===== config.mk =====
export PLATFORM = asap7
export DESIGN_NAME = dmem_arbiter
export DESIGN_NICKNAME = d
export VERILOG_FILES = /design/src/rtl/dmem_arbiter_pkg.sv /design/src/rtl/dmem_arbiter_rr_pick2.sv /design/src/rtl/dmem_arbiter.sv
export SDC_FILE = /design/constraint.sdc
export NUM_CORES = 1
export LEC_CHECK = 0
export ABC_AREA = 1
export ABC_CLOCK_PERIOD_IN_PS = 280
export BUFFER_PORTS_ARGS = -buffer_cell BUFx2_ASAP7_75t_R
export CAP_MARGIN = 15
export CORE_MARGIN = 0.75
export CORE_UTILIZATION = 40
export CORNER = BC
export CTS_CLUSTER_DIAMETER = 15
export DETAILED_ROUTE_END_ITERATION = 16
export PLACE_DENSITY = 0.81
export SLEW_MARGIN = 20
export SYNTH_ARGS = -nofsm -noshare
export SYNTH_HDL_FRONTEND = slang
export SYNTH_HIERARCHICAL = 1
export SYNTH_MINIMUM_KEEP_SIZE = 0
export SYNTH_SLANG_ARGS = --single-unit

===== constraint.sdc =====
# times in ps, capacitances in fF
create_clock -name clk -period 280 [get_ports clk]
set_input_delay 28 -clock clk [delete_from_list [all_inputs] [get_ports clk]]
set_output_delay 28 -clock clk [all_outputs]
set_load 1 [all_outputs]

===== src/rtl/dmem_arbiter_pkg.sv =====
// Shared definitions for the data-memory arbiter.
//   OWN_*    : encoding of which requester drives the RAM port this cycle
//   state_t  : arbiter FSM states (normal CPU-priority / forced secondary slot)
package dmem_arbiter_pkg;

  localparam logic [1:0] OWN_NONE = 2'd0;
  localparam logic [1:0] OWN_CPU  = 2'd1;
  localparam logic [1:0] OWN_ENG  = 2'd2;
  localparam logic [1:0] OWN_VGA  = 2'd3;

  typedef enum logic {
    S_NORMAL = 1'b0,
    S_FORCE  = 1'b1
  } state_t;

endpackage


===== src/rtl/dmem_arbiter_rr_pick2.sv =====
// Two-way round-robin picker.
//   clk, reset : clock and synchronous active-high reset
//   en         : a grant may be issued this cycle
//   req0/req1  : requests (req0 = engine, req1 = VGA)
//   gnt0/gnt1  : one-hot grant, combinational from req/en/pointer
// The pointer names the requester that wins a tie. It moves to the other
// requester only when a grant is actually issued, so continuous requests
// from both sides alternate 0, 1, 0, ...
module rr_pick2 (
  input  logic clk,
  input  logic reset,
  input  logic en,
  input  logic req0,
  input  logic req1,
  output logic gnt0,
  output logic gnt1
);

  logic ptr; // 0: req0 wins a tie, 1: req1 wins a tie

  always_comb begin
    gnt0 = 1'b0;
    gnt1 = 1'b0;
    if (en) begin
      if (req0 && (!req1 || !ptr)) begin
        gnt0 = 1'b1;
      end else if (req1) begin
        gnt1 = 1'b1;
      end
    end
  end

  always_ff @(posedge clk) begin
    if (reset) begin
      ptr <= 1'b0;
    end else if (gnt0) begin
      ptr <= 1'b1;
    end else if (gnt1) begin
      ptr <= 1'b0;
    end
  end

endmodule


===== src/rtl/dmem_arbiter.sv =====
// Data-memory arbiter: shares one RAM port between the single-cycle CPU
// (absolute priority) and two secondaries, the Mandelbrot engine (r/w) and
// the VGA scan-out (read-only), served round-robin in idle CPU cycles.
// An anti-starvation counter forces one secondary slot by stalling the CPU.
//
// Ports:
//   clk, reset                         clock, synchronous active-high reset
//   cpu_en/cpu_we/cpu_addr/cpu_wdata   CPU load/store (byte address)
//   cpu_rdata                          = mem_rdata (combinational)
//   cpu_stall                          CPU holds PC / suppresses writeback
//   eng_req/eng_we/eng_addr/eng_wdata  engine request, word address
//   eng_gnt, eng_rvalid, eng_rdata     engine grant pulse, registered read
//   vga_req/vga_addr                   VGA read request, word address
//   vga_gnt, vga_rvalid, vga_rdata     VGA grant pulse, registered read
//   mem_we/mem_addr/mem_wdata          RAM write enable / word address / data
//   mem_rdata                          RAM combinational read data
//
// Handshake: a secondary raises req with stable addr/we/wdata and holds them
// until gnt; gnt is a one-cycle pulse in the cycle the RAM access happens.
// Holding req high after gnt asks for another access. Read data arrives one
// cycle after the grant with a one-cycle rvalid pulse; rdata then holds.
module dmem_arbiter
  import dmem_arbiter_pkg::*;
#(
  parameter int ADDR_W   = 14,
  parameter int DATA_W   = 32,
  parameter int MAX_WAIT = 8
) (
  input  logic              clk,
  input  logic              reset,
  input  logic              cpu_en,
  input  logic              cpu_we,
  input  logic [31:0]       cpu_addr,
  input  logic [DATA_W-1:0] cpu_wdata,
  output logic [DATA_W-1:0] cpu_rdata,
  output logic              cpu_stall,
  input  logic              eng_req,
  input  logic              eng_we,
  input  logic [ADDR_W-1:0] eng_addr,
  input  logic [DATA_W-1:0] eng_wdata,
  output logic              eng_gnt,
  output logic              eng_rvalid,
  output logic [DATA_W-1:0] eng_rdata,
  input  logic              vga_req,
  input  logic [ADDR_W-1:0] vga_addr,
  output logic              vga_gnt,
  output logic              vga_rvalid,
  output logic [DATA_W-1:0] vga_rdata,
  output logic              mem_we,
  output logic [ADDR_W-1:0] mem_addr,
  output logic [DATA_W-1:0] mem_wdata,
  input  logic [DATA_W-1:0] mem_rdata
);

  localparam logic [7:0] WAIT_LAST = 8'(MAX_WAIT - 1);

  state_t      state, state_nxt;
  logic [7:0]  wait_cnt, wait_cnt_nxt;
  logic [1:0]  owner;
  logic        sec_en;
  logic        sec_gnt;
  logic        sec_pending;

  // Only the word-index bits of the CPU byte address reach the RAM.
  logic unused_cpu_addr_bits;
  assign unused_cpu_addr_bits = ^{cpu_addr[31:ADDR_W+2], cpu_addr[1:0]};

  // Secondaries may use the port in a forced slot or whenever the CPU is
  // idle; never while reset is held.
  assign sec_en      = !reset && ((state == S_FORCE) || !cpu_en);
  assign sec_gnt     = eng_gnt | vga_gnt;
  assign sec_pending = eng_req | vga_req;

  rr_pick2 u_rr (
    .clk   (clk),
    .reset (reset),
    .en    (sec_en),
    .req0  (eng_req),
    .req1  (vga_req),
    .gnt0  (eng_gnt),
    .gnt1  (vga_gnt)
  );

  // In S_FORCE the CPU is never the owner, so a stalled store is dropped.
  always_comb begin
    owner = OWN_NONE;
    if (eng_gnt) begin
      owner = OWN_ENG;
    end else if (vga_gnt) begin
      owner = OWN_VGA;
    end else if ((state == S_NORMAL) && cpu_en) begin
      owner = OWN_CPU;
    end
  end

  always_comb begin
    mem_we    = 1'b0;
    mem_addr  = '0;
    mem_wdata = '0;
    case (owner)
      OWN_CPU: begin
        mem_we    = cpu_we;
        mem_addr  = cpu_addr[ADDR_W+1:2];
        mem_wdata = cpu_wdata;
      end
      OWN_ENG: begin
        mem_we    = eng_we;
        mem_addr  = eng_addr;
        mem_wdata = eng_wdata;
      end
      OWN_VGA: begin
        mem_addr  = vga_addr;
      end
      default: begin
        mem_we    = 1'b0;
      end
    endcase
  end

  assign cpu_rdata = mem_rdata;
  assign cpu_stall = (state == S_FORCE) && cpu_en;

  // Next state / wait counter. S_FORCE lasts exactly one cycle. The counter
  // already sitting at MAX_WAIT-1 when another denial happens means the
  // request has now been denied MAX_WAIT cycles, so the next slot is forced.
  always_comb begin
    state_nxt    = S_NORMAL;
    wait_cnt_nxt = wait_cnt;
    if (sec_gnt) begin
      wait_cnt_nxt = 8'd0;
    end else if ((state == S_NORMAL) && sec_pending) begin
      if (wait_cnt == WAIT_LAST) begin
        state_nxt    = S_FORCE;
        wait_cnt_nxt = 8'd0;
      end else begin
        wait_cnt_nxt = wait_cnt + 8'd1;
      end
    end
  end

  always_ff @(posedge clk) begin
    if (reset) begin
      state    <= S_NORMAL;
      wait_cnt <= 8'd0;
    end else begin
      state    <= state_nxt;
      wait_cnt <= wait_cnt_nxt;
    end
  end

  // Registered read return for the secondaries.
  always_ff @(posedge clk) begin
    if (reset) begin
      eng_rvalid <= 1'b0;
      eng_rdata  <= '0;
      vga_rvalid <= 1'b0;
      vga_rdata  <= '0;
    end else begin
      eng_rvalid <= eng_gnt && !eng_we;
      vga_rvalid <= vga_gnt;
      if (eng_gnt && !eng_we) begin
        eng_rdata <= mem_rdata;
      end
      if (vga_gnt) begin
        vga_rdata <= mem_rdata;
      end
    end
  end

endmodule

==> impl_metrics.ini, run 1 <==
[critical_path]
critPathKind = flip-flop to primary output
rrSetupSlack_ps = 80
endpoint_kind = primary output
critPathArrivalTime_ps = 239
crit_end = mem_wdata[3]
startpoint = state$_SDFF_PP0_
rr_endpoint = eng_rdata[24]$_SDFFE_PP0P_
worstPathMaxFanout = 24
worstReg2RegStart = state$_SDFF_PP0_
critPathLaunchType = flip-flop
reg2regPathDepth = 7
required_ps = 252

[synthesis]
synth_commonest_cells = 82 x INVx1, 76 x DFFHQNx1, 64 x OA21x2
synth_cell_types = 26
synth.area.top_cells = DFFHQNx1 38%, OA21x2 11%, BUFx2 6.9%
yosysMostFrequentCell = INVx1
async_flop_share = 0
synth_ff_type = DFFHQNx1
seq_area_frac_synth = 0.382
syn_area_um2 = 58.1
yosysTopAreaCell = DFFHQNx1
syn_area_per_cell_um2 = 0.124
synth_fp_nets = 632
ys_warn_count = 33
syn_inst = 469
synth-seq-cells = 76
yosysTopAreaCellShare = 0.382

[clock_network]
cts_buffers = 9
clock_latency_ps = 48
cts_tree = built
clkTransAtPathRegs_ps = 19
clockBufferDepth = 2
cts_root_buffer = BUFx4
htree_levels = 3
clkSinkCount = 76

[pwr]
p_sw_frac = 0.280
p_switching_mw = 0.257
p_seq_frac = 0.476
p_per_area_nw_per_um2 = 11200
clkPwrFrac = 0.280
p_int_mw = 0.659
power.leakage_nw = 51.2
share_comb_of_total_power = 0.243
peakVddDrop_v = 0.00349

[detailed_routing]
dr.pass1.iters = 3
route.m3.wl_um = 689
highest_layer = M5
post_drt_wl_per_cell_um = 2.04
vias = 5502
wl_m4_um = 311
drc_errors = 0
avgViaCountPerCell = 6.49
drt_iter0_markers = 50
wirelength_um = 1730
ant_nets = 0
wl_m2_um = 576

[global_routing]
grt_start_max_net_pins = 37
grt_pass1_vias = 5569
grt_pass1_wl_um = 2610
grt_overflow = 0
grt_usage = 0.113

[final_layout]
area_growth_pct = 41.4
final_cell_count_no_fill = 848
nNetsFinal = 918
drive_gt1_frac = 0.653
num_antenna_cells = 0

[status]
run_status = completed

[placed_design]
dp_hpwl_um = 1340
dpl.cell_count = 797
gp_congestion = 0.665
io_buffers = 292

[floorplan]
pin_count = 311
die_w_um = 13.5
std_cell_rows = 44
dieHeight_um = 13.5
dieArea_um2 = 184
coreArea_um2 = 142
start_util = 0.408

[sta]
tns_ps = 0
rsz0062_at_grt = no
finalClockSkew_ps = 2.64
hold-worst-slack_ps = 4.04
clock.fmax_ghz = 3.75
maxSlewViolCount = 0
hold_viol_final = 0
slew_headroom = 0.765
tightest_slew_ps = 75.2
setup_viol = 0
fin_crit_ps = 267
min_period_over_period = 0.952

[flow_run]
maxCapViolations = 0

[hold_path]
hold_path_class = input port to flip-flop
hold_path_depth = 3
cells by family after synthesis:
kind of cell | count (synthesis) | share of synthesized area
AO/OA/AOI/OAI | 174 | 0.346
buffers and inverters | 150 | 0.157
flip-flops | 76 | 0.382
AND/OR/NAND/NOR | 69 | 0.116
power by group through the flow:
| stage | clock network, mW | logic (mW) | registers, mW |
|---|---|---|---|
| after floorplan | 0 | 0.116 | 0.451 |
| after global placement | 0 | 0.208 | 0.452 |
| after detailed placement | 0 | 0.210 | 0.452 |
| after CTS | 0.260 | 0.222 | 0.437 |
| after global routing | 0.273 | 0.232 | 0.437 |
| final | 0.257 | 0.223 | 0.437 |
worst max-delay path: stages, from the launching register on:
cell and delay, ps:
DFFHQNx2 45, AOI21x1 14, OA211x2 40, NOR2x2 13
AND3x4 33, AO22x1 24, BUFx2 17
cell type report:
class / instances / area, um^2
fill: 729 / 60.3
timing repair buffer: 338 / 25.0
sequential: 76 / 22.2
clock inverter: 5 / 0.437
multi-input combinational: 244 / 27.0
inverter: 86 / 3.86
tap: 88 / 2.57
clock buffer: 11 / 1.11
how the worst min path moves through the flow:
stage	endpoint	slack [ps]	start
floorplan	u_rr/ptr$_SDFFE_PP0P_	23	reset
global placement	wait_cnt[5]$_SDFFE_PP0P_	41	wait_cnt[5]$_SDFFE_PP0P_
detailed placement	wait_cnt[5]$_SDFFE_PP0P_	41	wait_cnt[5]$_SDFFE_PP0P_
CTS	u_rr/ptr$_SDFFE_PP0P_	3	reset
global route	u_rr/ptr$_SDFFE_PP0P_	2	reset
finish	u_rr/ptr$_SDFFE_PP0P_	4	reset
placed cells by master, fill, tap and decap left out, drive strengths merged:
cell	n
AND2	4
AND3	7
AND4	1
AO21	16
AO22	47
AOI21	9
AOI211	1
BUF	349
DFFHQN	76
INV	91
NAND2	41
NAND3	4
NOR2	12
NOR3	1
OA21	64
OA211	33
OAI21	4
per-stage QoR:
stage | total power [mW] | setup slack [ps] | instance area, um^2 | util
after floorplan | 0.567 | 58.2 | 58.1 | -
after global placement | 0.660 | 36.9 | 77.8 | 0.546
after detailed placement | 0.662 | 35.8 | 77.8 | 0.546
after CTS | 0.919 | 12.4 | 82.1 | 0.577
after global routing | 0.942 | 3.64 | 82.1 | 0.577
final | 0.916 | 13.4 | 82.1 | 0.577
sequential cells by signal (all words and copies together) (netlist names):
signal / flops
u_rr/ptr: 1
eng_rvalid: 1
vga_rdata: 32
wait_cnt: 8
state: 1
vga_rvalid: 1
eng_rdata: 32
layer usage:
| layer | up-vias | GRT usage |
|---|---|---|
| M1 | 2102 | - |
| M2 | 2694 | 0.237 |
| M3 | 503 | 0.195 |
| M4 | 203 | 0.0840 |
| M5 | 0 | 0.0460 |
| M6 | 0 | 0 |
| M7 | - | 0 |
what timing repair did:
action | 4_1_cts | 5_1_grt
setup endpoints to repair | 47 | 0
setup buffers | 1 | 0
hold endpoints to repair | 39 | 0
resized for setup | 4 | 0
hold buffers | 33 | 0
No activity file was read; power rests on OpenSTA's default activity.
==> inputs of run 2 (changes only) <==
--- a/config.mk
+++ b/config.mk
@@ -9,6 +9,7 @@
 export ABC_CLOCK_PERIOD_IN_PS = 280
 export BUFFER_PORTS_ARGS = -buffer_cell BUFx2_ASAP7_75t_R
 export CAP_MARGIN = 15
+export CORE_ASPECT_RATIO = 1.1
 export CORE_MARGIN = 0.75
 export CORE_UTILIZATION = 40
 export CORNER = BC
==> run 2 against run 1 <==
Non-clock buffer count grew 1. Worst hold slack worse by 0.065 ps. Final area increased by 1.1%. Setup slack worse by 6.4 ps. Final cell count is 0.71% higher. Maximum frequency decreased by 2.3%. First-iteration DRC count rose by 38%. Die area about the same. Clock-buffer cell count grew 2. Critical path depth grew 1. Flip-flop and latch count did not move. Critical endpoint is now mem_addr[2].
==> impl_metrics.ini, run 2 (synthesis gave the netlist of run 1 again) <==
[sta]
hold_viol_final = 0
finalClockSkew_ps = 3.45
min_period_over_period = 0.975
maxSlewViolCount = 0
fin_crit_ps = 273
tightest_slew_ps = 76.9
clock.fmax_ghz = 3.66
setup_viol = 0
slew_headroom = 0.760

[pwr]
peakVddDrop_v = 0.00407
p_int_mw = 0.742
clkPwrFrac = 0.339
share_comb_of_total_power = 0.223
p_switching_mw = 0.255
power.leakage_nw = 52.1
p_sw_frac = 0.256
p_seq_frac = 0.438
p_per_area_nw_per_um2 = 12000

[flow_run]
maxCapViolations = 0

[clock_network]
clockBufferDepth = 2
clkSinkCount = 76
cts_tree = built
cts_root_buffer = BUFx4
clock_latency_ps = 48
clkTransAtPathRegs_ps = 18
htree_levels = 3
cts_buffers = 9

[detailed_routing]
avgViaCountPerCell = 6.56
vias = 5603
drc_errors = 0
wirelength_um = 1770
drt_iter0_markers = 69
ant_nets = 0
dr.pass1.iters = 3
post_drt_wl_per_cell_um = 2.07

[final_layout]
final_cell_area_um2 = 83.0
final_cell_count_no_fill = 854
largest_registers = eng_rdata x32, vga_rdata x32, wait_cnt x8
area_growth_pct = 43.0
mostFrequentLayoutCells = 326 x BUFx2, 81 x INVx1, 75 x DFFHQNx1
num_antenna_cells = 0
drive_gt1_frac = 0.654
nNetsFinal = 920
final_common_cell = BUFx2

[placed_design]
gp_congestion = 0.602
io_buffers = 292
dpl.cell_count = 797
dp_hpwl_um = 1340
dpl_cell_area_um2 = 77.5

[critical_path]
crit_end = mem_addr[2]
critPathLaunchType = flip-flop
required_ps = 252
startpoint = state$_SDFF_PP0_
rrSetupSlack_ps = 74
worstReg2RegStart = state$_SDFF_PP0_
worstPathMaxFanout = 46
critPathArrivalTime_ps = 245
critPathKind = flip-flop to primary output
endpoint_kind = primary output
rr_endpoint = eng_rdata[26]$_SDFFE_PP0P_
reg2regPathDepth = 7

[floorplan]
start_util = 0.408
dieHeight_um = 14.1
dieArea_um2 = 184
pin_count = 311
std_cell_rows = 46
coreArea_um2 = 142
die_w_um = 13.0

[global_routing]
grt_pass1_vias = 5370
grt_util_m4 = 0.0637
grt_usage = 0.112
grt_busiest_layer = M2
grt_overflow = 0
use_m3 = 0.201
m2_usage = 0.232
grt_pass1_wl_um = 2570
grt_start_max_net_pins = 47

[hold_path]
hold_path_depth = 3
hold_path_class = input port to flip-flop

[status]
run_status = completed
==> run 2: cell count changes in the layout (fill, tap and decap cells not counted) <==
cell    previous run  this run
BUFx24             0         1
BUFx3             10        12
BUFx4f             2         0
INVx3              3         2
AND3x2             0         1
INVx2              4         3
BUFx12             0         2
INVx6              1         0
INVx5              1         2
==> run 2: stage by stage <==
stage | TNS, ps | setup WS, ps | power (mW) | utilization | hold slack (ps)
global route | -0.549 | -0.434 | 1.02 | 0.584 | 1.71
detailed placement | 0 | 26.5 | 0.660 | 0.545 | 41.3
finish | 0 | 6.99 | 0.997 | 0.584 | 3.98
global placement | 0 | 33.4 | 0.658 | 0.545 | 40.6
CTS | 0 | 0.603 | 0.998 | 0.581 | 1.86
floorplan | 0 | 58.2 | 0.567 | - | 22.7
==> run 2: worst max-delay path, stage by stage (launching register included) <==
cell and delay (ps):
DFFHQNx2 51, AOI21x1 17, NAND2x1 21, INVx3 16
BUFx6f 24, AO22x1 27, AO21x1 16, BUFx2 14
==> run 2: layout make-up <==
cell class	instances	area, um^2
Fill cell	749	59.2
Tap cell	92	2.68
Timing Repair Buffer	339	25.0
Clock inverter	3	0.277
Clock buffer	13	1.90
Inverter	86	3.88
Multi-Input combinational cell	245	27.1
Sequential cell	76	22.2
==> run 2: power by group through the flow <==
stage / logic, mW / clock network, mW / registers, mW
2_1_floorplan: 0.116 / 0 / 0.451
3_3_place_gp: 0.206 / 0 / 0.452
3_5_place_dp: 0.208 / 0 / 0.452
4_1_cts: 0.221 / 0.340 / 0.437
5_1_grt: 0.232 / 0.354 / 0.437
6_report: 0.222 / 0.338 / 0.437
==> run 2: per-layer routing <==
layer  up-vias  part of all wire  routed length [um]
M6           0                 0                   0
M2        2805              0.34                 601
M5           0             0.099                 174
M3         494              0.41                 720
M7           -                 0                   0
M4         196              0.15                 268
M1        2108                 -                   -
==> run 2: repair_timing <==
item / CTS / global route
gates cloned: 1 / 1
endpoints found under the setup margin: 47 / 27
pin swaps: 2 / 2
resized for setup: 6 / 1
hold endpoints to repair: 36 / 0
hold buffers: 33 / 0
setup buffers: 2 / 4
==> run 2: worst min path at each step <==
| stage | end | start | slack, ps |
|---|---|---|---|
| floorplan | u_rr/ptr$_SDFFE_PP0P_ | reset | 23 |
| global placement | wait_cnt[5]$_SDFFE_PP0P_ | wait_cnt[5]$_SDFFE_PP0P_ | 41 |
| detailed placement | wait_cnt[5]$_SDFFE_PP0P_ | wait_cnt[5]$_SDFFE_PP0P_ | 41 |
| CTS | u_rr/ptr$_SDFFE_PP0P_ | reset | 2 |
| global route | u_rr/ptr$_SDFFE_PP0P_ | reset | 2 |
| finish | u_rr/ptr$_SDFFE_PP0P_ | reset | 4 |
==> inputs of run 3 (changes only) <==
--- a/config.mk
+++ b/config.mk
@@ -10,7 +10,6 @@
 export BUFFER_PORTS_ARGS = -buffer_cell BUFx2_ASAP7_75t_R
 export CAP_MARGIN = 15
 export CORE_ASPECT_RATIO = 1.1
-export CORE_MARGIN = 0.75
 export CORE_UTILIZATION = 40
 export CORNER = BC
 export CTS_CLUSTER_DIAMETER = 15
==> run 3 against run 2 <==
Largest cell class unchanged. Final area fell by 1.3%. Final cell count fell by 0.70%. Setup slack improved by 4.9 ps. Flip-flop and latch count did not move. Sequential power barely moved. Critical path type unchanged.
==> impl_metrics.ini, run 3 (synthesis gave the netlist of run 1 again) <==
[critical_path]
required_ps = 252
worstReg2RegStart = u_rr/ptr$_SDFFE_PP0P_
critPathLaunchType = flip-flop
critPathArrivalTime_ps = 240
reg2regPathDepth = 8
worstPathMaxFanout = 46
rrSetupSlack_ps = 79
endpoint_kind = primary output
critPathKind = flip-flop to primary output
rr_endpoint = eng_rdata[23]$_SDFFE_PP0P_

[pwr]
peakVddDrop_v = 0.00302
power.leakage_nw = 50.7
total_power_mw = 0.925
p_per_area_nw_per_um2 = 11300

[detailed_routing]
wl_m4_um = 269
dr.pass1.iters = 4
route.m3.wl_um = 778
post_drt_wl_per_cell_um = 2.19
drc_errors = 0
ant_nets = 0
avgViaCountPerCell = 6.65
wirelength_um = 1860
vias = 5643
wl_m2_um = 622
drt_iter0_markers = 138

[sta]
tightest_slew_ps = 89.6
maxSlewViolCount = 0
rsz0062_at_grt = no
fin_crit_ps = 268
tns_ps = 0
finalClockSkew_ps = 2.56
setup_viol = 0
worst_slack_ps = 11.9
slew_headroom = 0.720
hold_viol_final = 0
hold-worst-slack_ps = 3.47
clock.fmax_ghz = 3.73
min_period_over_period = 0.957

[final_layout]
area_growth_pct = 41.1
mostFrequentLayoutCells = 326 x BUFx2, 81 x INVx1, 75 x DFFHQNx1
final_common_cell = BUFx2
nNetsFinal = 915
drive_gt1_frac = 0.652
num_antenna_cells = 0
final_cell_count_no_fill = 848
largest_registers = eng_rdata x32, vga_rdata x32, wait_cnt x8
fill_cells = 744

[placed_design]
gp_congestion = 0.612
io_buffers = 292
place_ws_ps = 29.1
dpl.cell_count = 797
dp_hpwl_um = 1450

[floorplan]
dieArea_um2 = 197
die_w_um = 13.5
dieHeight_um = 14.6
pin_count = 311
start_util = 0.408
std_cell_rows = 46
coreArea_um2 = 142

[clock_network]
clockBufferDepth = 2
cts_buffers = 9
cts_tree = built
clock_latency_ps = 47
clkTransAtPathRegs_ps = 18
htree_levels = 3
clkSinkCount = 76
cts_root_buffer = BUFx4

[hold_path]
worstHoldStart = reset
hold_path_class = input port to flip-flop
hold_path_depth = 3
hold_end = u_rr/ptr$_SDFFE_PP0P_

[global_routing]
grt_pass1_wl_um = 2780
grt_usage = 0.112
grt_pass1_vias = 5486
grt_start_max_net_pins = 47
grt_overflow = 0

[status]
run_status = completed

[flow_run]
maxCapViolations = 0
run 3: critical path: stages (launching register included):
cell and delay, ps:
DFFHQNx1 45, INVx2 10, AOI21x1 8, NAND2x1 14
INVx2 19, BUFx6f 27, AO22x1 27, AO21x2 19
BUFx2 14
run 3: timing repair:
action                     in CTS  in global routing
pin swaps                       1                  0
resized for setup               6                  1
gates cloned                    1                  0
hold buffers                   33                  0
setup buffers                   2                  0
hold endpoints to repair       35                  0
setup endpoints to repair      47                  1
run 3: cell type report:
class,instances,area [um^2],share of cell area
inverters,86,3.86,0.0472
clock inverters,3,0.248,0.00302
well taps,92,2.68,0.0327
flip-flops and latches,76,22.2,0.271
repair buffers,335,24.6,0.301
clock buffers,12,1.34,0.0164
multi-input cells,244,27.0,0.330
run 3: how the worst max path moves through the flow:
| stage | from | endpoint | slack (ps) |
|---|---|---|---|
| 2_1_floorplan | state$_SDFF_PP0_ | mem_addr[3] | 58 |
| 3_3_place_gp | state$_SDFF_PP0_ | mem_addr[11] | 33 |
| 3_5_place_dp | state$_SDFF_PP0_ | mem_addr[11] | 29 |
| 4_1_cts | u_rr/ptr$_SDFFE_PP0P_ | mem_wdata[3] | 12 |
| 5_1_grt | u_rr/ptr$_SDFFE_PP0P_ | mem_wdata[3] | 2 |
| 6_report | u_rr/ptr$_SDFFE_PP0P_ | mem_addr[12] | 12 |
run 3: metal layers:
layer / part of all wire / track usage / vias up
M7: 0 / 0 / -
M6: 0 / 0 / 0
M5: 0.10 / 0.0555 / 0
M4: 0.14 / 0.0588 / 204
M3: 0.42 / 0.207 / 517
M2: 0.33 / 0.233 / 2827
M1: - / - / 2095
run 3: stage by stage:
step / area (um^2) / utilization
after global placement: 77.5 / 0.545
after detailed placement: 77.5 / 0.545
after global routing: 81.9 / 0.576
final: 81.9 / 0.576
after floorplan: 58.1 / -
after CTS: 81.9 / 0.576
run 3: power breakdown:
group	switching [mW]	total, mW	leakage (nW)	internal (mW)
clock	0.145	0.265	1.22	0.120
sequential	0.00821	0.437	12.5	0.429
combinational	0.0941	0.223	37.0	0.129
total	0.247	0.925	50.7	0.678
